This run uses the ASAP7 PDK with modified .lib files. The gates' delay, capacitance and power values were changed, so the results differ from those of the original ASAP7. The other PDK files (.lef, .gds, wire RC) are unchanged.

===== src/rtl/bit_count_pkg.sv =====
// Shared types for the bit-statistics engine: operating modes and control FSM states.
package bit_count_pkg;

  typedef enum logic [1:0] {
    ONES   = 2'b00,
    ZEROS  = 2'b01,
    CTZ    = 2'b10,
    PARITY = 2'b11
  } mode_t;

  typedef enum logic [1:0] {
    IDLE = 2'b00,
    CALC = 2'b01,
    DONE = 2'b10
  } state_t;

endpackage


===== src/rtl/bit_count_datapath.sv =====
// Shift register, counter and result mux for the bit-statistics engine.
// Sequenced by load/shift/capture strobes from the control FSM.
module bit_count_datapath
  import bit_count_pkg::*;
#(
  parameter int unsigned W = 30,
  localparam int unsigned CW = $clog2(W + 1)
) (
  input  logic          clock,
  input  logic          reset,
  input  logic          load,
  input  logic          shift,
  input  logic          capture,
  input  logic [W-1:0]  in_data,
  input  mode_t         in_mode,
  output logic          term,
  output logic [CW-1:0] out_data
);

  logic [W-1:0]  sreg_q;
  logic [CW-1:0] count_q;
  logic [CW-1:0] result;
  logic [CW-1:0] out_data_q;
  mode_t         mode_q;

  // CTZ stops at the first set bit; every mode stops once the word is exhausted.
  assign term = (sreg_q == '0) || ((mode_q == CTZ) && sreg_q[0]);

  always_comb begin
    result = count_q;
    unique case (mode_q)
      ONES, ZEROS: result = count_q;
      PARITY:      result = CW'(count_q[0]);
      CTZ:         result = (sreg_q != '0) ? count_q : CW'(W);
      default:     result = count_q;
    endcase
  end

  always_ff @(posedge clock or posedge reset) begin
    if (reset) begin
      sreg_q     <= '0;
      count_q    <= '0;
      mode_q     <= ONES;
      out_data_q <= '0;
    end else begin
      if (load) begin
        sreg_q  <= (in_mode == ZEROS) ? ~in_data : in_data;
        mode_q  <= in_mode;
        count_q <= '0;
      end else if (shift) begin
        sreg_q  <= sreg_q >> 1;
        count_q <= count_q + ((mode_q == CTZ) ? CW'(1) : CW'(sreg_q[0]));
      end
      if (capture) begin
        out_data_q <= result;
      end
    end
  end

  assign out_data = out_data_q;

endmodule


===== src/rtl/bit_count_engine.sv =====
// Multi-mode bit-statistics engine (ones, zeros, trailing zeros, parity), one shift per clock,
// with valid/ready handshakes on input and output.
module bit_count_engine
  import bit_count_pkg::*;
#(
  parameter int unsigned W = 30,
  localparam int unsigned CW = $clog2(W + 1)
) (
  input  logic          clock,
  input  logic          reset,
  input  logic          in_valid,
  output logic          in_ready,
  input  logic [W-1:0]  in_data,
  input  logic [1:0]    in_mode,
  output logic          out_valid,
  input  logic          out_ready,
  output logic [CW-1:0] out_data,
  output logic          busy
);

  state_t state_q, state_d;
  logic   load, shift, capture, term;

  always_ff @(posedge clock or posedge reset) begin
    if (reset) begin
      state_q <= IDLE;
    end else begin
      state_q <= state_d;
    end
  end

  always_comb begin
    state_d   = state_q;
    load      = 1'b0;
    shift     = 1'b0;
    capture   = 1'b0;
    in_ready  = 1'b0;
    out_valid = 1'b0;
    busy      = 1'b1;
    unique case (state_q)
      IDLE: begin
        in_ready = 1'b1;
        busy     = 1'b0;
        if (in_valid) begin
          load    = 1'b1;
          state_d = CALC;
        end
      end
      CALC: begin
        if (term) begin
          capture = 1'b1;
          state_d = DONE;
        end else begin
          shift = 1'b1;
        end
      end
      DONE: begin
        out_valid = 1'b1;
        if (out_ready) begin
          state_d = IDLE;
        end
      end
      default: state_d = IDLE;
    endcase
  end

  bit_count_datapath #(
    .W (W)
  ) u_datapath (
    .clock    (clock),
    .reset    (reset),
    .load     (load),
    .shift    (shift),
    .capture  (capture),
    .in_data  (in_data),
    .in_mode  (mode_t'(in_mode)),
    .term     (term),
    .out_data (out_data)
  );

endmodule


===== config.mk =====
export PLATFORM = asap7
export DESIGN_NAME = bit_count_engine
export DESIGN_NICKNAME = d
export VERILOG_FILES = /design/src/rtl/bit_count_pkg.sv /design/src/rtl/bit_count_datapath.sv /design/src/rtl/bit_count_engine.sv
export SDC_FILE = /design/constraint.sdc
export NUM_CORES = 1
export LEC_CHECK = 0
export ABC_AREA = 1
export BUFFER_PORTS_ARGS = -buffer_cell BUFx4_ASAP7_75t_R
export CAP_MARGIN = 40
export CORE_ASPECT_RATIO = 2
export CORE_UTILIZATION = 40
export CORNER = TC
export CTS_CLUSTER_DIAMETER = 15
export DETAILED_ROUTE_END_ITERATION = 12
export GPL_ROUTABILITY_DRIVEN = 1
export GPL_TIMING_DRIVEN = 0
export PLACE_DENSITY = 0.57
export SKIP_LAST_GASP = 1
export SLEW_MARGIN = 0
export SYNTH_ARGS = -nofsm -noshare
export SYNTH_HDL_FRONTEND = slang
export SYNTH_SLANG_ARGS = --single-unit
export TC_NLDM_LIB_FILES = /design/modified/asap7sc7p5t_AO_RVT_TT_nldm_211120.lib /design/modified/asap7sc7p5t_INVBUF_RVT_TT_nldm_220122.lib /design/modified/asap7sc7p5t_OA_RVT_TT_nldm_211120.lib /design/modified/asap7sc7p5t_SIMPLE_RVT_TT_nldm_211120.lib /design/modified/asap7sc7p5t_SEQ_RVT_TT_nldm_220123.lib

===== constraint.sdc =====
# times in ps, capacitances in fF
create_clock -name clock -period 957 [get_ports clock]
set_input_delay 191.4 -clock clock [delete_from_list [all_inputs] [get_ports clock]]
set_output_delay 191.4 -clock clock [all_outputs]
set_load 3 [all_outputs]

===== asap7_excerpts/config.mk =====
# Excerpt of asap7/config.mk
# A value set with ?= is a default, which the design's own settings replace.
export DONT_USE_CELLS          = *x1p*_ASAP7* *xp*_ASAP7*
export DONT_USE_CELLS          += SDF* ICG*
export IO_PLACER_H             ?= M4
export IO_PLACER_V             ?= M5
export PLACE_DENSITY ?= 0.60
export MIN_ROUTING_LAYER       ?= M2
export MIN_CLK_ROUTING_LAYER   ?= M4
export MAX_ROUTING_LAYER       ?= M7

===== asap7_excerpts/tech.lef =====
# Excerpt of asap7/lef/asap7_tech_1x_201209.lef
LAYER M1
  TYPE ROUTING ;
  DIRECTION VERTICAL ;
  PITCH 0.036 ;
  WIDTH 0.018 ;
END M1
LAYER M2
  TYPE ROUTING ;
  DIRECTION HORIZONTAL ;
  WIDTH 0.018 ;
  PITCH 0.045 0.036 ;
END M2
LAYER M3
  TYPE ROUTING ;
  DIRECTION VERTICAL ;
  PITCH 0.036 ;
  WIDTH 0.018 ;
END M3
LAYER M4
  TYPE ROUTING ;
  DIRECTION HORIZONTAL ;
  PITCH 0.048 ;
  WIDTH 0.024 ;
END M4
LAYER M5
  TYPE ROUTING ;
  DIRECTION VERTICAL ;
  PITCH 0.048 ;
  WIDTH 0.024 ;
END M5
LAYER M6
  TYPE ROUTING ;
  DIRECTION HORIZONTAL ;
  PITCH 0.064 ;
  WIDTH 0.032 ;
END M6
LAYER M7
  TYPE ROUTING ;
  DIRECTION VERTICAL ;
  PITCH 0.064 ;
  WIDTH 0.032 ;
  TYPE ROUTING ;
  DIRECTION VERTICAL ;
END M7
# Excerpt of asap7/lef/asap7sc7p5t_28_R_1x_220121a.lef
SITE asap7sc7p5t
  CLASS CORE ;
  SIZE 0.054 BY 0.270 ;
END asap7sc7p5t

===== asap7_excerpts/setRC.tcl =====
# Excerpt of asap7/setRC.tcl
# Resistance in kohm and capacitance in fF, per um of wire. Final timing uses extracted values instead.
set_layer_rc -layer M2 -resistance 4.62311E-02 -capacitance 1.84542E-01
set_layer_rc -layer M3 -resistance 3.63251E-02 -capacitance 1.53955E-01
set_layer_rc -layer M4 -resistance 2.03083E-02 -capacitance 1.89434E-01
set_layer_rc -layer M5 -resistance 1.93005E-02 -capacitance 1.71593E-01
set_layer_rc -layer M6 -resistance 1.18619E-02 -capacitance 1.76146E-01
set_layer_rc -layer M7 -resistance 1.25311E-02 -capacitance 1.47030E-01
set_wire_rc -signal -resistance 3.23151E-02 -capacitance 1.73323E-01
set_wire_rc -clock -resistance 5.13971E-02 -capacitance 1.44549E-01

===== asap7_excerpts/modified/cells.lib =====
/* modified .lib: these are not the original PDK's values */
/* Excerpt of the modified library that the flow read. Cells: for some kinds of gate, the type with
   the most instances after synthesis (run 1). It also covers part of the worst setup path after
   layout (run 1). Some of that path's arcs have their delay table, with only the index points near
   the path's slews and loads. The other tables are samples, cut to their first index points. All
   files have the units and conditions of the first. Other cells, attributes and tables are omitted.
   */
/* /design/modified/asap7sc7p5t_AO_RVT_TT_nldm_211120.lib (modified) */
library (asap7sc7p5t_AO_RVT_TT_nldm_211120) {
  delay_model : table_lookup;
  capacitive_load_unit (1,ff);
  leakage_power_unit : "1pW";
  time_unit : "1ps";
  voltage_unit : "1V";
  nom_voltage : 0.7;
  lu_table_template (delay_template_7x7_x1) {
    variable_1 : input_net_transition;
    variable_2 : total_output_net_capacitance;
  }
  cell (AOI21x1_ASAP7_75t_R) {
    area : 0.11664;
    leakage_power () {
      value : 154.89;
    }
    pin (Y) {
      direction : output;
      function : "(!A1 * !B) + (!A2 * !B)";
      timing () {
        related_pin : "A2";
        timing_sense : negative_unate;
        timing_type : combinational;
        cell_fall (delay_template_7x7_x1) {
          index_1 ("40, 80");
          index_2 ("1.44, 2.88, 5.76");
          values ( \
            "32.2164, 41.9188, 59.012", \
            "41.4534, 53.6206, 73.9851" \
          );
        }
      }
    }
    pin (A1) {
      direction : input;
      capacitance : 1.07914;
    }
    pin (A2) {
      direction : input;
      capacitance : 0.93439;
    }
    pin (B) {
      direction : input;
      capacitance : 1.10034;
    }
  }
}
/* /design/modified/asap7sc7p5t_INVBUF_RVT_TT_nldm_220122.lib (modified) */
library (asap7sc7p5t_INVBUF_RVT_TT_nldm_211120) {
  lu_table_template (delay_template_7x7_x1) {
    variable_1 : input_net_transition;
    variable_2 : total_output_net_capacitance;
  }
  cell (BUFx2_ASAP7_75t_R) {
    area : 0.0729;
    leakage_power () {
      value : 133.697;
    }
    pin (Y) {
      direction : output;
      function : "A";
      timing () {
        related_pin : "A";
        timing_sense : positive_unate;
        timing_type : combinational;
        cell_rise (delay_template_7x7_x1) {
          index_1 ("40, 80");
          index_2 ("11.52, 23.04, 46.08");
          values ( \
            "50.1372, 73.6401, 120.601", \
            "57.918, 81.4764, 128.498" \
          );
        }
      }
    }
    pin (A) {
      direction : input;
      capacitance : 0.560993;
    }
  }
  cell (INVx1_ASAP7_75t_R) {
    area : 0.04374;
    leakage_power () {
      value : 47.0661;
    }
    pin (Y) {
      direction : output;
      function : "!A";
      timing () {
        related_pin : "A";
        timing_sense : negative_unate;
        timing_type : combinational;
        cell_rise (delay_template_7x7_x1) {
          index_1 ("5, 10, 20");
          index_2 ("0.72, 1.44");
          values ( \
            "8.21951, 11.7111", \
            "10.3522, 13.8229", \
            "13.7959, 18.1696" \
          );
        }
      }
    }
    pin (A) {
      direction : input;
      capacitance : 0.588932;
    }
  }
}
/* /design/modified/asap7sc7p5t_OA_RVT_TT_nldm_211120.lib (modified) */
library (asap7sc7p5t_OA_RVT_TT_nldm_211120) {
  lu_table_template (delay_template_7x7_x1) {
    variable_1 : input_net_transition;
    variable_2 : total_output_net_capacitance;
  }
  power_lut_template (power_template_7x7_x1) {
    variable_1 : input_transition_time;
    variable_2 : total_output_net_capacitance;
  }
  cell (OA21x2_ASAP7_75t_R) {
    area : 0.10206;
    leakage_power () {
      value : 263.177;
    }
    pin (Y) {
      direction : output;
      function : "(A1 * B) + (A2 * B)";
      timing () {
        related_pin : "A1";
        timing_sense : positive_unate;
        timing_type : combinational;
        cell_rise (delay_template_7x7_x1) {
          index_1 ("5, 10");
          index_2 ("1.44, 2.88, 5.76");
          values ( \
            "40.8077, 47.9426, 60.3264", \
            "43.7501, 50.8802, 63.2487" \
          );
        }
      }
      internal_power () {
        related_pin : "B";
        when : "(!A1 * A2)";
        rise_power (power_template_7x7_x1) {
          index_1 ("5, 10");
          index_2 ("1.44, 2.88");
          values ( \
            "0.127008, 0.133145", \
            "0.1243, 0.130253" \
          );
        }
      }
    }
    pin (A1) {
      direction : input;
      capacitance : 0.510309;
    }
    pin (A2) {
      direction : input;
      capacitance : 0.5381;
    }
    pin (B) {
      direction : input;
      capacitance : 0.526842;
    }
  }
}
/* /design/modified/asap7sc7p5t_SIMPLE_RVT_TT_nldm_211120.lib (modified) */
library (asap7sc7p5t_SIMPLE_RVT_TT_nldm_211120) {
  lu_table_template (delay_template_7x7_x1) {
    variable_1 : input_net_transition;
    variable_2 : total_output_net_capacitance;
  }
  power_lut_template (power_template_7x7_x1) {
    variable_1 : input_transition_time;
    variable_2 : total_output_net_capacitance;
  }
  cell (AND2x2_ASAP7_75t_R) {
    area : 0.08748;
    leakage_power () {
      value : 121.327;
    }
    pin (Y) {
      direction : output;
      function : "(A * B)";
      timing () {
        related_pin : "A";
        timing_sense : positive_unate;
        timing_type : combinational;
        cell_fall (delay_template_7x7_x1) {
          index_1 ("20, 40");
          index_2 ("1.44, 2.88");
          values ( \
            "31.5203, 35.3791", \
            "39.7546, 43.7245" \
          );
        }
      }
    }
    pin (A) {
      direction : input;
      capacitance : 0.589658;
    }
    pin (B) {
      direction : input;
      capacitance : 0.642113;
    }
  }
  cell (NAND2x1_ASAP7_75t_R) {
    area : 0.08748;
    leakage_power () {
      value : 117.694;
    }
    pin (Y) {
      direction : output;
      function : "(!A) + (!B)";
      internal_power () {
        related_pin : "B";
        rise_power (power_template_7x7_x1) {
          index_1 ("5, 10");
          index_2 ("0.72, 1.44");
          values ( \
            "0.131849, 0.137093", \
            "0.126662, 0.130771" \
          );
        }
      }
    }
    pin (A) {
      direction : input;
      capacitance : 1.26743;
    }
    pin (B) {
      direction : input;
      capacitance : 1.26762;
    }
  }
  cell (NAND2x2_ASAP7_75t_R) {
    area : 0.1458;
    pin (Y) {
      direction : output;
      function : "(!A) + (!B)";
      timing () {
        related_pin : "B";
        timing_sense : negative_unate;
        timing_type : combinational;
        cell_rise (delay_template_7x7_x1) {
          index_1 ("10, 20, 40");
          index_2 ("2.88, 5.76");
          values ( \
            "18.9509, 27.2958", \
            "24.0254, 32.378", \
            "32.1579, 42.7166" \
          );
        }
      }
    }
    pin (A) {
      direction : input;
      capacitance : 2.46022;
    }
    pin (B) {
      direction : input;
      capacitance : 2.61059;
    }
  }
  cell (NOR2x1_ASAP7_75t_R) {
    area : 0.08748;
    leakage_power () {
      value : 124.735;
    }
    pin (Y) {
      direction : output;
      function : "(!A * !B)";
      timing () {
        related_pin : "B";
        timing_sense : negative_unate;
        timing_type : combinational;
        cell_fall (delay_template_7x7_x1) {
          index_1 ("10, 20, 40");
          index_2 ("0.72, 1.44, 2.88");
          values ( \
            "11.4167, 14.5425, 20.7204", \
            "14.7194, 18.691, 25.0324", \
            "19.2507, 24.6637, 33.0174" \
          );
        }
      }
    }
    pin (A) {
      direction : input;
      capacitance : 1.20163;
    }
    pin (B) {
      direction : input;
      capacitance : 1.22062;
    }
  }
  cell (TIEHIx1_ASAP7_75t_R) {
    area : 0.04374;
    leakage_power () {
      value : 1.0522;
    }
    pin (H) {
      direction : output;
      function : "1";
    }
  }
  cell (XOR2x2_ASAP7_75t_R) {
    area : 0.16038;
    leakage_power () {
      value : 217.758;
    }
    pin (Y) {
      direction : output;
      function : "(A * !B) + (!A * B)";
      timing () {
        related_pin : "A";
        timing_sense : positive_unate;
        timing_type : combinational;
        when : "!B";
        cell_rise (delay_template_7x7_x1) {
          index_1 ("5, 10, 20");
          index_2 ("1.44, 2.88");
          values ( \
            "43.8989, 51.344", \
            "46.1978, 53.6378", \
            "50.4604, 57.8657" \
          );
        }
      }
    }
    pin (A) {
      direction : input;
      capacitance : 0.920837;
    }
    pin (B) {
      direction : input;
      capacitance : 0.972031;
    }
  }
}
/* /design/modified/asap7sc7p5t_SEQ_RVT_TT_nldm_220123.lib (modified) */
library (asap7sc7p5t_SEQ_RVT_TT_nldm_220123) {
  lu_table_template (delay_template_7x7) {
    variable_1 : input_net_transition;
    variable_2 : total_output_net_capacitance;
  }
  power_lut_template (passive_power_template_7x1) {
    variable_1 : input_transition_time;
  }
  cell (DFFASRHQNx1_ASAP7_75t_R) {
    area : 0.37908;
    leakage_power () {
      value : 227.958;
    }
    pin (QN) {
      direction : output;
      function : "IQN";
      timing () {
        related_pin : "CLK";
        timing_sense : non_unate;
        timing_type : rising_edge;
        cell_fall (delay_template_7x7) {
          index_1 ("20, 40");
          index_2 ("2.88, 5.76");
          values ( \
            "124.367, 147.469", \
            "134.115, 157.224" \
          );
        }
      }
    }
    pin (CLK) {
      direction : input;
      capacitance : 0.509189;
      internal_power () {
        when : "(!D * !RESETN * !SETN * !QN)";
        rise_power (passive_power_template_7x1) {
          index_1 ("5, 10");
          values ( \
            "0.221622, 0.21921" \
          );
        }
      }
    }
    pin (D) {
      direction : input;
      capacitance : 0.617847;
    }
    pin (RESETN) {
      direction : input;
      capacitance : 0.813769;
    }
    pin (SETN) {
      direction : input;
      capacitance : 1.1874;
    }
    ff (IQN,IQNN) {
      clear : "!SETN";
      clocked_on : "CLK";
      next_state : "!D";
      preset : "!RESETN";
    }
  }
}

(results with the modified .lib)
# Word level (Yosys, flattened, before mapping)
# Index checks and enable logic that the tools add are counted.
dict set report classes {
  div 0
  bitwise_logic 1
  n_eq_ne 9
  n_lt_le_gt_ge 0
  muxes 21
  n_mul 0
  add_sub_neg 1
  shift 0
  reduce_logical 9
}
# op n
set op_table {}
lappend op_table {{$mux 30} 3}
lappend op_table {{$logic_not 30->1} 1}
lappend op_table {{$not 30->30} 1}
lappend op_table {{$reduce_bool 30->1} 1}
lappend op_table {{$mux 5} 3}
lappend op_table {{$pmux 5 s3} 1}
lappend op_table {{$mux 1} 10}
lappend op_table {{$eq 2x1->1 const B} 3}
lappend op_table {{$eq 2x2->1 const B} 3}
lappend op_table {{$mux 2} 3}
lappend op_table {{$ne 2x2->1 const B} 3}
lappend op_table {{$pmux 2 s3} 1}
lappend op_table {{$add 5x5->5} 1}
lappend op_table {{$logic_not 2->1} 2}
lappend op_table {{$reduce_and 3->1} 1}
lappend op_table {{$reduce_bool 2->1} 1}
lappend op_table {{$reduce_or 2->1} 1}
lappend op_table {{$logic_and 1x1->1} 1}
lappend op_table {{$logic_or 1x1->1} 1}
dict set report totals {
  regBits 44
  in_bits 36
  ram_bits 0
  mem_count 0
  latch_bits 0
  wordCells 46
  mem_bits_ro 0
}

# Longest topological paths before layout
# Gate-level depths: netlist (run 1).
dict set report depth {
  word_depth 7
  mapped_depth 10
  mapped_depth_nobuf 9
}

# Modules after synthesis
# Synthesis (run 1) repeated with hierarchy kept, for this count alone.
dict set report unflattened {
  hier_cells 315
  hier_area_um2 42.092
}
# module area_per_inst_um2 n_inst cells_per_inst
set by_module_without_submodules {}
lappend by_module_without_submodules {bit_count_datapath 39.701 1 297}
lappend by_module_without_submodules {bit_count_engine 2.391 1 18}

# Worst setup path before layout (run 1)
# No wires, ideal clock.
dict set report synth_timing {
  kind {reg2reg}
  from {reg u_datapath.sreg_q[0]}
  to {reg u_datapath.sreg_q[10]}
  period_less_slack_ps 498.8
  required_ps 912.7
  path_stages_with_launch 11
  n_path_buf 2
  slack_ps 458.2
  setup_time_ps 44.3
  t_arrival_ps 454.4
  path_cell_list {DFFASRHQNx1 > NAND2x1 > NOR2x1 > AND2x2 > NAND2x2 > NOR2x1 > NOR3x1 > BUFx3 > BUFx2 > AOI21x1 > NAND2x1}
}
dict set report synth_via {
  elab_chain_len 5
}
# item line_no
set synth_rtl {}
lappend synth_rtl {{from (decl)} bit_count_datapath.sv:20} ;# logic [W-1:0] sreg_q;
lappend synth_rtl {{from (signal assigned)} bit_count_datapath.sv:47} ;# sreg_q <= (in_mode == ZEROS) ? ~in_data : in_data;
lappend synth_rtl {{from (signal assigned)} bit_count_datapath.sv:51} ;# sreg_q <= sreg_q >> 1;
lappend synth_rtl {{$logic_not 30->1 / $logic_and 1x1->1 (equally long branches)} bit_count_datapath.sv:27} ;# assign term = (sreg_q == '0) || ((mode_q == CTZ) && sreg_q[0]);
lappend synth_rtl {{$logic_or 1x1->1 *} bit_count_datapath.sv:27}
lappend synth_rtl {{$mux 1 *} bit_count_engine.sv:50} ;# if (term) begin
lappend synth_rtl {{$mux 1 *} bit_count_engine.sv:40} ;# unique case (state_q)
lappend synth_rtl {{$reduce_bool 2->1 (no source line) *} -}
# Mark *: on every way between the ends. The rest lies on a longest branch, timed or not.
# A chain may end at the register's enable or synchronous reset.

# Final worst setup path (run 1)
dict set report layout_timing {
  from {reg u_datapath.sreg_q[0]}
  to {reg u_datapath.sreg_q[12]}
}
# The elaborated chain is that of the path after synthesis.

# Use of the excerpt's cells after synthesis (run 1)
# lib_cell n area_um2
set synth_cell_usage {}
lappend synth_cell_usage {OA21x2 57 5.817}
lappend synth_cell_usage {INVx1 57 2.493}
lappend synth_cell_usage {NAND2x1 49 4.287}
lappend synth_cell_usage {NOR2x1 47 4.112}
lappend synth_cell_usage {DFFASRHQNx1 44 16.680}
lappend synth_cell_usage {AOI21x1 31 3.616}
lappend synth_cell_usage {BUFx2 22 1.604}
lappend synth_cell_usage {AND2x2 8 0.700}
lappend synth_cell_usage {XOR2x2 4 0.642}
lappend synth_cell_usage {NAND2x2 3 0.437}
lappend synth_cell_usage {TIEHIx1 1 0.044}
lappend synth_cell_usage {{types not in the excerpt (8)} 69 8.136}
lappend synth_cell_usage {{all cells} 392 48.566}

# Cell delays on the worst setup path of the routed design (run 1)
# Extracted parasitics: loads include the wires, and delays are computed at the effective capacitance, not at the whole load.
dict set report layout_launch {
  kind {reg2reg}
  launch_clk_at_ps 60.7
}
# lib_cell pins edges input_wire_delay_ps in_slew_ps fanout load_fF arc_delay_ps
set layout_arcs {}
lappend layout_arcs {DFFASRHQNx1 CLK->QN rise->fall 0.0 30.3 4 4.86 145.1}
lappend layout_arcs {NAND2x1 A->Y fall->rise 0.3 91.8 1 1.27 50.3}
lappend layout_arcs {NOR2x1 A->Y rise->fall 0.1 50.8 1 0.73 25.0}
lappend layout_arcs {AND2x2 A->Y fall->fall 0.1 24.1 1 2.65 36.4}
lappend layout_arcs {NAND2x2 B->Y fall->rise 0.2 17.7 3 3.93 25.8}
lappend layout_arcs {NOR2x1 B->Y rise->fall 0.4 35.6 2 2.20 27.4}
lappend layout_arcs {NOR3x1 A->Y fall->rise 0.2 34.1 3 2.26 29.2}
lappend layout_arcs {BUFx3 A->Y rise->rise 0.1 40.2 10 13.67 43.5}
lappend layout_arcs {BUFx2 A->Y rise->rise 1.6 48.3 10 11.97 51.6}
lappend layout_arcs {AOI21x1 A2->Y rise->fall 2.2 61.6 1 1.50 37.6}
lappend layout_arcs {NAND2x1 B->Y fall->rise 0.2 43.3 1 0.78 26.6}
dict set report layout_capture {
  t_arrival_ps 564.5
  required_ps 985.4
  slack_ps 420.9
}

(results with the modified .lib)
==> flow_metrics.py, run 1 <==
metrics = {
    "global_route": {
        "grt.m4_usage_pct": 1.43,
        "m3_usage_pct": 18.5,
        "grt_max_degree": 17,
        "grt_pass1_wl_mm": 1.59,
        "grt-ovfl-total": 0,
        "grt_pass1_vias": 3496,
        "grtUsageTotal_pct": 7.26,
        "top_usage_layer": "M3",
        "grtUsagem2_pct": 12.2,
    },
    "synthesis": {
        "synth_top_area_share_pct": 34.3,
        "async_flop_share_pct": 100,
        "yosysWarnings": 1,
        "netlist_area_um2": 48.6,
        "synthTopCellsByArea": "DFFASRHQNx1 (34%), OA21x2 (12%), OAI21x1 (10%), NAND2x1 (8.8%), NOR2x1 (8.5%)",
        "syn_avg_cell_area_um2": 0.124,
        "yosysSeqAreaShare_pct": 34.3,
        "synthTopCellsByCount": "INVx1 (57), OA21x2 (57), NAND2x1 (49), NOR2x1 (47), DFFASRHQNx1 (44)",
        "yosysUniqueCellTypes": 19,
        "yosysTopAreaCell": "DFFASRHQNx1",
        "ys.flop_type": "DFFASRHQNx1",
        "syn_inst": 392,
        "synth_seq_cells": 44,
    },
    "floorplanning": {
        "core_area_um2": 119,
        "die_y_um": 17.6,
        "rows": 57,
        "die_area_um2": 172,
        "die_w_um": 9.79,
        "initial_core_util_pct": 40.9,
        "io_pins": 44,
    },
    "cts": {
        "cts_setup_buffers": 0,
        "numCtsBuffers": 5,
        "tritoncts": "built",
        "cts-resized-gates": 0,
        "cts_hold_buf": 0,
        "clk_pin_slew_ps": 30,
        "clockRootBuffer": "BUFx4",
        "cts_max_level": 2,
        "cts.sinks": 44,
        "clkLatencyLatePin_ps": 62,
        "cts_buffer_depth": 2,
    },
    "timing": {
        "setup_viol": 0,
        "min_period_ps": 536,
        "max_freq_mhz": 1870,
        "worst_pin_slew_ps": 108,
        "setup_tns_ps": 0,
        "relSlewSlack_pct": 66.2,
        "min_period_over_period_pct": 56.0,
        "rsz0062_at_grt": "false",
        "hold_viol": 0,
        "drv_slew": 0,
        "worst_clock_skew_ps": 4.99,
    },
    "power": {
        "power_density_nw_per_um2": 5500,
        "sw_frac_of_total_pct": 55.2,
        "p_seq_share_pct": 27.5,
        "p_leak_nw": 49.4,
        "vdd_drop_max_v": 0.00135,
        "clockPowerShare_pct": 9.3,
        "p_int_w": 0.000146,
        "power_frac_comb_pct": 63.1,
        "switching_power_w": 0.000180,
    },
    "drt": {
        "routed_via_density": 5.66,
        "drtAntennaViolNets": 0,
        "drt-initial-drc-count": 22,
        "finalWirelength_um": 954,
        "firstDrtPassIters": 4,
        "drc": 0,
        "vias": 3408,
        "wl_per_cell_um": 1.58,
    },
    "setup_path": {
        "crit_path_max_incr_delay_ps": 145,
        "required_ps": 985,
        "crit_fanout": 10,
        "worst-path-buf-inv": 2,
        "crit_path_start_kind": "flop",
        "setup.worst_path.class": "flop to flop",
        "cpLargestDelayFamily": "simple AND/OR/NAND/NOR gates",
        "cp.arrival_ps": 565,
        "critPathCaptureType": "flop",
        "cp_cell_sequence": "NAND2x1, NOR2x1, AND2x2, NAND2x2, NOR2x1, NOR3x1, BUFx3, BUFx2, AOI21x1, NAND2x1",
        "cpMaxStageDelayCell": "DFFASRHQNx1",
    },
    "final_layout": {
        "final_nets": 523,
        "drive_gt1_share_pct": 30.9,
        "area_growth_pct": 22.2,
        "antenna_cells": 0,
        "fin_cells": 602,
        "nFillCells": 686,
    },
    "placement": {
        "gp_congestion": 0.550,
        "placed_cells": 594,
        "numPortBuffers": 43,
        "hpwl_um": 764,
    },
    "worst_hold_path": {
        "hold_class": "input port to asynchronous set/reset pin",
    },
    "run": {
        "max_cap_violations": 0,
    },
    "run_status": {
        "outcome": "complete, no violations",
    },
}
==> power by group through the flow <==
stage               clock network, W  logic (W)  registers (W)
floorplan                          0   0.000179      0.0000892
global placement                   0   0.000206      0.0000915
detailed placement                 0   0.000207      0.0000915
CTS                        0.0000311   0.000208      0.0000902
global route               0.0000322   0.000219      0.0000915
finish                     0.0000305   0.000206      0.0000899
==> through the flow <==
| step | worst slack [ps] | instance area (um^2) | utilization [%] | hold WS, ps | power [W] |
|---|---|---|---|---|---|
| after CTS | 420 | 59.4 | 49.9 | 124 | 0.000329 |
| after detailed placement | 426 | 58.6 | 49.3 | 126 | 0.000299 |
| final | 421 | 59.4 | 49.9 | 124 | 0.000326 |
| after global routing | 400 | 59.4 | 49.9 | 124 | 0.000343 |
| after floorplan | 458 | 50.4 | - | 119 | 0.000269 |
| after global placement | 426 | 58.2 | 48.9 | 125 | 0.000297 |
==> flip-flops by register name, indices dropped and copies added (netlist names) <==
signal	cells
u_datapath.sreg_q	30
u_datapath.count_q	5
u_datapath.out_data	5
state_q	2
u_datapath.mode_q	2
==> worst paths after layout <==
check	endpoint	depth (start not counted)	from	slack, ps
worst min-delay path	u_datapath.count_q[1]	2	reset	124
max in group asynchronous	u_datapath.sreg_q[19]	3	reset	747
min in group clock	u_datapath.sreg_q[29]	1	u_datapath.sreg_q[29]	125
worst max register to register	u_datapath.sreg_q[12]	10	u_datapath.sreg_q[0]	421
worst max-delay path	u_datapath.sreg_q[12]	10	u_datapath.sreg_q[0]	421
worst min register to register	u_datapath.sreg_q[29]	1	u_datapath.sreg_q[29]	125
==> routing by layer <==
metal / share of wire (%) / wire, um
M7: 0 / 0
M6: 0 / 0
M5: 3.8 / 36
M4: 3.1 / 30
M3: 60 / 576
M2: 33 / 311
==> cell families after synthesis <==
group	synth area share (%)
AO/OA/AOI/OAI	30.5
XOR/XNOR	1.32
buffers and inverters	8.98
flip-flops	34.3
other	0.0901
AND/OR/NAND/NOR	24.8
==> layout make-up <==
class / count / area, um^2 / share of cell area (%)
plain buffers: 25 / 1.87 / 3.14
clock buffers: 6 / 0.627 / 1.06
clock inverters: 2 / 0.146 / 0.246
inverters: 57 / 2.51 / 4.23
multi-input cells: 265 / 27.5 / 46.3
flip-flops and latches: 44 / 16.7 / 28.1
well taps: 114 / 3.32 / 5.60
tie cells: 44 / 1.92 / 3.24
repair buffers: 45 / 4.80 / 8.08
==> cells in the final DEF, fill, tap and decap left out <==
cell and instances:
INVx2 1, AND2x2 8, NAND2x1 49, NOR3x1 10, NOR2x1 47, XOR2x2 4, DFFASRHQNx1 44, NAND3x1 1
BUFx3 3, AO22x1 1, INVx1 56, BUFx4f 1, BUFx10 2, NAND2x2 3, AO21x1 4, OA21x2 57
AND3x1 6, AND4x1 2, BUFx2 22, AOI21x1 31, INVx3 2, OAI21x1 42, BUFx4 48, TIEHIx1 44
==> worst register-to-register path: stages (launching register included) <==
cell and delay (ps):
DFFASRHQNx1 145, NAND2x1 51, NOR2x1 25, AND2x2 36
NAND2x2 26, NOR2x1 28, NOR3x1 29, BUFx3 44
BUFx2 53, AOI21x1 40, NAND2x1 27
No activity file was read; power rests on OpenSTA's default activity.
==> inputs of run 2 (changes only) <==
- PLACE_DENSITY: 0.57 -> 0.59
- clock period: 957 -> 451 ps (I/O delays scaled with it)
(results with the modified .lib)
==> run 2 against run 1 <==
Net effect:
- die area stayed put
- via count rose by 5.9%
- critical endpoint is now u_datapath.count_q[1]
- power increased by 140%
- hold slack worse by 95 ps
==> flow_metrics.py, run 2 (synthesis gave the netlist of run 1 again) <==
metrics = {
    "drt": {
        "vias": 3608,
        "drc": 0,
        "routed_via_density": 5.59,
        "drtAntennaViolNets": 0,
        "firstDrtPassIters": 4,
        "wl_per_cell_um": 1.54,
        "finalWirelength_um": 994,
        "drt-initial-drc-count": 25,
    },
    "timing": {
        "drv_slew": 0,
        "rsz0062_at_grt": "true",
        "setup_viol": 0,
        "relSlewSlack_pct": 55.8,
        "fin_ws_ps": 1.60,
        "min_period_ps": 449,
        "worst_clock_skew_ps": 5.00,
        "max_freq_mhz": 2230,
        "min_period_over_period_pct": 99.6,
        "worst_pin_slew_ps": 141,
        "whs_ps": 28.7,
        "hold_viol": 0,
    },
    "global_route": {
        "grt_pass1_vias": 3656,
        "grtUsageTotal_pct": 7.36,
        "grt_max_degree": 24,
        "grt_pass1_wl_mm": 1.62,
        "grt-ovfl-total": 0,
    },
    "run": {
        "max_cap_violations": 0,
    },
    "placement": {
        "numPortBuffers": 43,
        "placed_cells": 593,
        "hpwl_um": 757,
        "post-place-ws_ps": -52.9,
        "gp_congestion": 0.552,
    },
    "run_status": {
        "outcome": "complete, no violations",
    },
    "setup_path": {
        "required_ps": 485,
        "crit_path_start_kind": "flop",
        "cp.arrival_ps": 484,
        "crit_fanout": 6,
        "critPathCaptureType": "flop",
        "setup.worst_path.class": "flop to flop",
    },
    "final_layout": {
        "fin_cells": 645,
        "post-route-util_pct": 53.8,
        "drive_gt1_share_pct": 37.1,
        "largest_reg_flops": 30,
        "final_nets": 566,
        "nFillCells": 696,
        "top_register": "u_datapath.sreg_q",
        "area_growth_pct": 31.8,
        "final_cell_mix": "OA21x2 (57), INVx1 (56), BUFx4 (48)",
        "antenna_cells": 0,
        "final_common_cell": "OA21x2",
    },
    "floorplanning": {
        "die_area_um2": 172,
        "initial_core_util_pct": 40.9,
        "die_y_um": 17.6,
        "io_pins": 44,
        "die_w_um": 9.79,
        "rows": 57,
        "core_area_um2": 119,
    },
    "cts": {
        "cts_buffer_depth": 2,
        "tritoncts": "built",
        "cts.sinks": 44,
        "clk_pin_slew_ps": 30,
        "cts_hold_buf": 0,
        "clkLatencyLatePin_ps": 62,
        "numCtsBuffers": 5,
        "clockRootBuffer": "BUFx4",
        "cts_max_level": 2,
    },
    "power": {
        "p_leak_nw": 56.9,
        "power.total_w": 0.000778,
        "power_density_nw_per_um2": 12200,
        "vdd_drop_max_v": 0.00278,
    },
    "worst_hold_path": {
        "hold_class": "input port to asynchronous set/reset pin",
    },
}
-- run 2: cell types whose count changed in the layout (fill, tap and decap cells not counted), sizes merged --
cell,change
BUF,+43
-- run 2: layout make-up --
class | instances | area [um^2] | share of cell area (%)
Timing Repair Buffer | 88 | 8.78 | 13.7
Tie cell | 44 | 1.92 | 3.01
Buffer | 25 | 2.30 | 3.60
Clock inverter | 2 | 0.160 | 0.251
Clock buffer | 6 | 0.583 | 0.911
Multi-Input combinational cell | 265 | 27.7 | 43.3
Sequential cell | 44 | 16.7 | 26.1
Inverter | 57 | 2.51 | 3.92
Tap cell | 114 | 3.32 | 5.19
-- run 2: critical path: stages (launching register included) --
cell and delay (ps):
DFFASRHQNx1 123, NAND2x1 41, NOR2x1 19, AND2x2 35, NAND2x2 25, NOR2x1 31
NOR3x1 33, BUFx6f 30, BUFx3 21, AND3x1 33, NOR2x1 16, INVx1 14
-- run 2: final timing paths --
path,startpoint,to,slack (ps),depth (start not counted)
worst max-delay path,u_datapath.sreg_q[29],u_datapath.count_q[1],2,11
worst min-delay path,reset,u_datapath.sreg_q[6],29,2
worst max register to register,u_datapath.sreg_q[29],u_datapath.count_q[1],2,11
worst min register to register,u_datapath.out_data[4],u_datapath.out_data[4],119,3
max in group asynchronous,reset,u_datapath.sreg_q[27],312,3
min in group clock,in_mode[1],u_datapath.mode_q[1],64,2
-- run 2: metrics by stage --
stage | area (um^2) | TNS (ps)
detailed placement | 58.8 | -1106
global route | 64.0 | -211
CTS | 63.0 | 0
global placement | 58.5 | -981
floorplan | 50.8 | -168
finish | 64.0 | 0
-- run 2: per-layer routing --
| metal | wire, um | track usage (%) | vias up | share of wire (%) |
|---|---|---|---|---|
| M1 | - | - | 1480 | - |
| M2 | 316 | 13.1 | 1996 | 32 |
| M3 | 604 | 18.2 | 100 | 61 |
| M4 | 36 | 1.29 | 32 | 3.6 |
| M5 | 38 | 2.61 | 0 | 3.8 |
| M6 | 0 | 0 | 0 | 0 |
| M7 | 0 | 0 | - | 0 |
-- run 2: where the power goes --
group	switching, W	internal, W	total [W]
logic	0.000329	0.000206	0.000535
clock network	0.0000421	0.0000202	0.0000623
registers	0.0000363	0.000144	0.000181
total	0.000408	0.000371	0.000778
-- run 2: what timing repair did --
item / CTS / global route
resized for setup: 1 / 11
hold endpoints to repair: 0 / 0
gates cloned: 0 / 2
pin swaps: 16 / 17
endpoints found under the setup margin: 42 / 38
setup buffers: 37 / 5
==> inputs of run 3 (changes only) <==
- CORE_UTILIZATION: 40 -> 54
- HOLD_SLACK_MARGIN: unset -> 8.0
- PLACE_DENSITY: 0.59 -> 0.76
(results with the modified .lib)
==> run 3 against run 2 <==
Net effect:
- the run now ends with setup timing unresolved
- critical path depth is 1 lower
- sequential power barely moved
- power is 0.43% lower
- count of clock-buffer cells in the layout rose by 1
- hold slack lost 5.7 ps
- sequential cell count unchanged
- final area shrank 1.1%
- combinational power is 2% lower
- clock skew fell by 0.46 ps
- non-clock buffer count fell by 7
- worst setup slack worse by 5.5 ps
==> flow_metrics.py, run 3 (synthesis gave the netlist of run 1 again) <==
metrics = {
    "global_route": {
        "grtUsageTotal_pct": 9.09,
        "grt_pass1_wl_mm": 1.58,
        "grt_pass1_vias": 3663,
        "grt-ovfl-total": 0,
        "grt_max_degree": 17,
    },
    "floorplanning": {
        "initial_core_util_pct": 55.3,
        "io_pins": 44,
        "die_y_um": 15.4,
        "rows": 49,
        "die_w_um": 8.71,
        "core_area_um2": 87.9,
        "die_area_um2": 134,
    },
    "drt": {
        "drtAntennaViolNets": 0,
        "finalWirelength_um": 932,
        "vias": 3591,
        "firstDrtPassIters": 2,
        "drc": 0,
        "wl_per_cell_um": 1.50,
        "drt-initial-drc-count": 36,
        "routed_via_density": 5.77,
    },
    "setup_path": {
        "critPathCaptureType": "flop",
        "setup.worst_path.class": "flop to flop",
        "critPathLaunch": "u_datapath.sreg_q[10]",
        "crit_path_max_incr_delay_ps": 120,
        "required_ps": 479,
        "cpMaxStageDelayCell": "DFFASRHQNx1",
        "crit_fanout": 10,
        "cp_cell_sequence": "NAND2x1, NOR2x1, AND2x2, NAND2x2, NOR2x1, NOR3x1, BUFx6f, BUFx12f, AOI21x1, NAND2x1",
        "r2r_start": "u_datapath.sreg_q[10]",
        "reg2reg_slack_ps": -4,
        "crit_path_start_kind": "flop",
        "cp.arrival_ps": 483,
    },
    "placement": {
        "numPortBuffers": 43,
        "placed_cell_area_um2": 58.5,
        "gp_congestion": 0.511,
        "hpwl_um": 731,
    },
    "final_layout": {
        "largest_reg_flops": 30,
        "final_area_um2": 63.3,
        "antenna_cells": 0,
        "post-route-util_pct": 72.0,
        "drive_gt1_share_pct": 36.8,
        "final_nets": 559,
        "final_cell_mix": "OA21x2 (57), INVx1 (56), BUFx4 (48)",
        "top_register": "u_datapath.sreg_q",
        "area_growth_pct": 30.3,
        "final_common_cell": "OA21x2",
    },
    "timing": {
        "drv_slew": 0,
        "worst_pin_slew_ps": 102,
        "min_period_over_period_pct": 101,
        "min_period_ps": 455,
        "max_freq_mhz": 2200,
        "rsz0062_at_grt": "true",
        "worst_clock_skew_ps": 4.54,
        "hold_viol": 0,
        "relSlewSlack_pct": 68.0,
        "fin_ws_ps": -3.94,
        "setup_viol": 4,
    },
    "cts": {
        "numCtsBuffers": 5,
        "clkLatencyLatePin_ps": 61,
        "clockRootBuffer": "BUFx4",
        "cts_buffer_depth": 2,
        "cts.sinks": 44,
        "clk_pin_slew_ps": 28,
        "cts_max_level": 2,
        "cts_hold_buf": 0,
        "tritoncts": "built",
    },
    "power": {
        "vdd_drop_max_v": 0.00260,
        "power_density_nw_per_um2": 12200,
        "p_leak_nw": 56.5,
    },
    "run": {
        "max_cap_violations": 0,
    },
    "worst_hold_path": {
        "hold_class": "input port to asynchronous set/reset pin",
    },
    "run_status": {
        "outcome": "finished with violations",
        "violations": "setup timing",
    },
}
-- run 3: cell count changes in the layout (fill, tap and decap cells not counted), sizes merged --
cell  delta
BUF      -6
INV      -1
-- run 3: what timing repair did --
action                     in CTS  in global routing
gates resized for setup         1                 14
setup buffers                  30                  5
pin swaps                      12                 14
gates cloned                    0                  1
hold endpoints to repair        0                  0
setup endpoints to repair      42                 38
-- run 3: report_power, final --
| part | internal [W] | switching [W] | total [W] |
|---|---|---|---|
| Clock | 0.0000238 | 0.0000417 | 0.0000655 |
| Sequential | 0.000144 | 0.0000393 | 0.000184 |
| Combinational | 0.000202 | 0.000324 | 0.000526 |
-- run 3: critical path: cells and delay by family, from the launching register on --
family / cells / cell delay (ps)
compound gates: 1 / 26
buf+inv: 2 / 51
flops: 1 / 120
simple gates: 7 / 219
-- run 3: layer usage --
| layer | routed length, um | vias to the layer above | track usage [%] | share of wire (%) |
|---|---|---|---|---|
| M1 | - | 1466 | - | - |
| M2 | 273 | 1955 | 15.4 | 29 |
| M3 | 568 | 138 | 22.7 | 61 |
| M4 | 57 | 32 | 2.01 | 6.1 |
| M5 | 31 | 0 | 3.09 | 3.3 |
| M6 | 0 | 0 | 0 | 0 |
| M7 | 0 | - | 0 | 0 |
-- run 3: worst paths after layout --
path,depth (start not counted),endpoint
setup / recovery,10,u_datapath.sreg_q[12]
hold / removal,2,u_datapath.sreg_q[7]
setup reg to reg,10,u_datapath.sreg_q[12]
hold reg to reg,3,u_datapath.out_data[1]
max in group asynchronous,4,state_q[0]
min in group clock,2,u_datapath.mode_q[0]
-- run 3: final cells by class --
| type | instances | area [um^2] |
|---|---|---|
| fillers | 499 | 24.6 |
| inverters | 57 | 2.51 |
| plain buffers | 25 | 2.33 |
| clock buffers | 7 | 0.744 |
| flip-flops and latches | 44 | 16.7 |
| well taps | 98 | 2.86 |
| repair buffers | 81 | 8.24 |
| multi-input cells | 265 | 27.9 |
| tie cells | 44 | 1.92 |
| clock inverters | 1 | 0.0875 |
-- run 3: per-stage QoR --
stage / power [W] / cells / TNS (ps) / setup WS (ps) / hold slack (ps)
floorplan: 0.000581 / 435 / -168 / -17.2 / 109
global placement: 0.000635 / 576 / -923 / -46.8 / 121
detailed placement: 0.000643 / 578 / -1190 / -54.4 / 100
CTS: 0.000756 / 616 / 0 / 0.0949 / 23.3
global route: 0.000811 / 622 / -446 / -20.7 / 21.7
finish: 0.000775 / 622 / -7.64 / -3.94 / 23.0
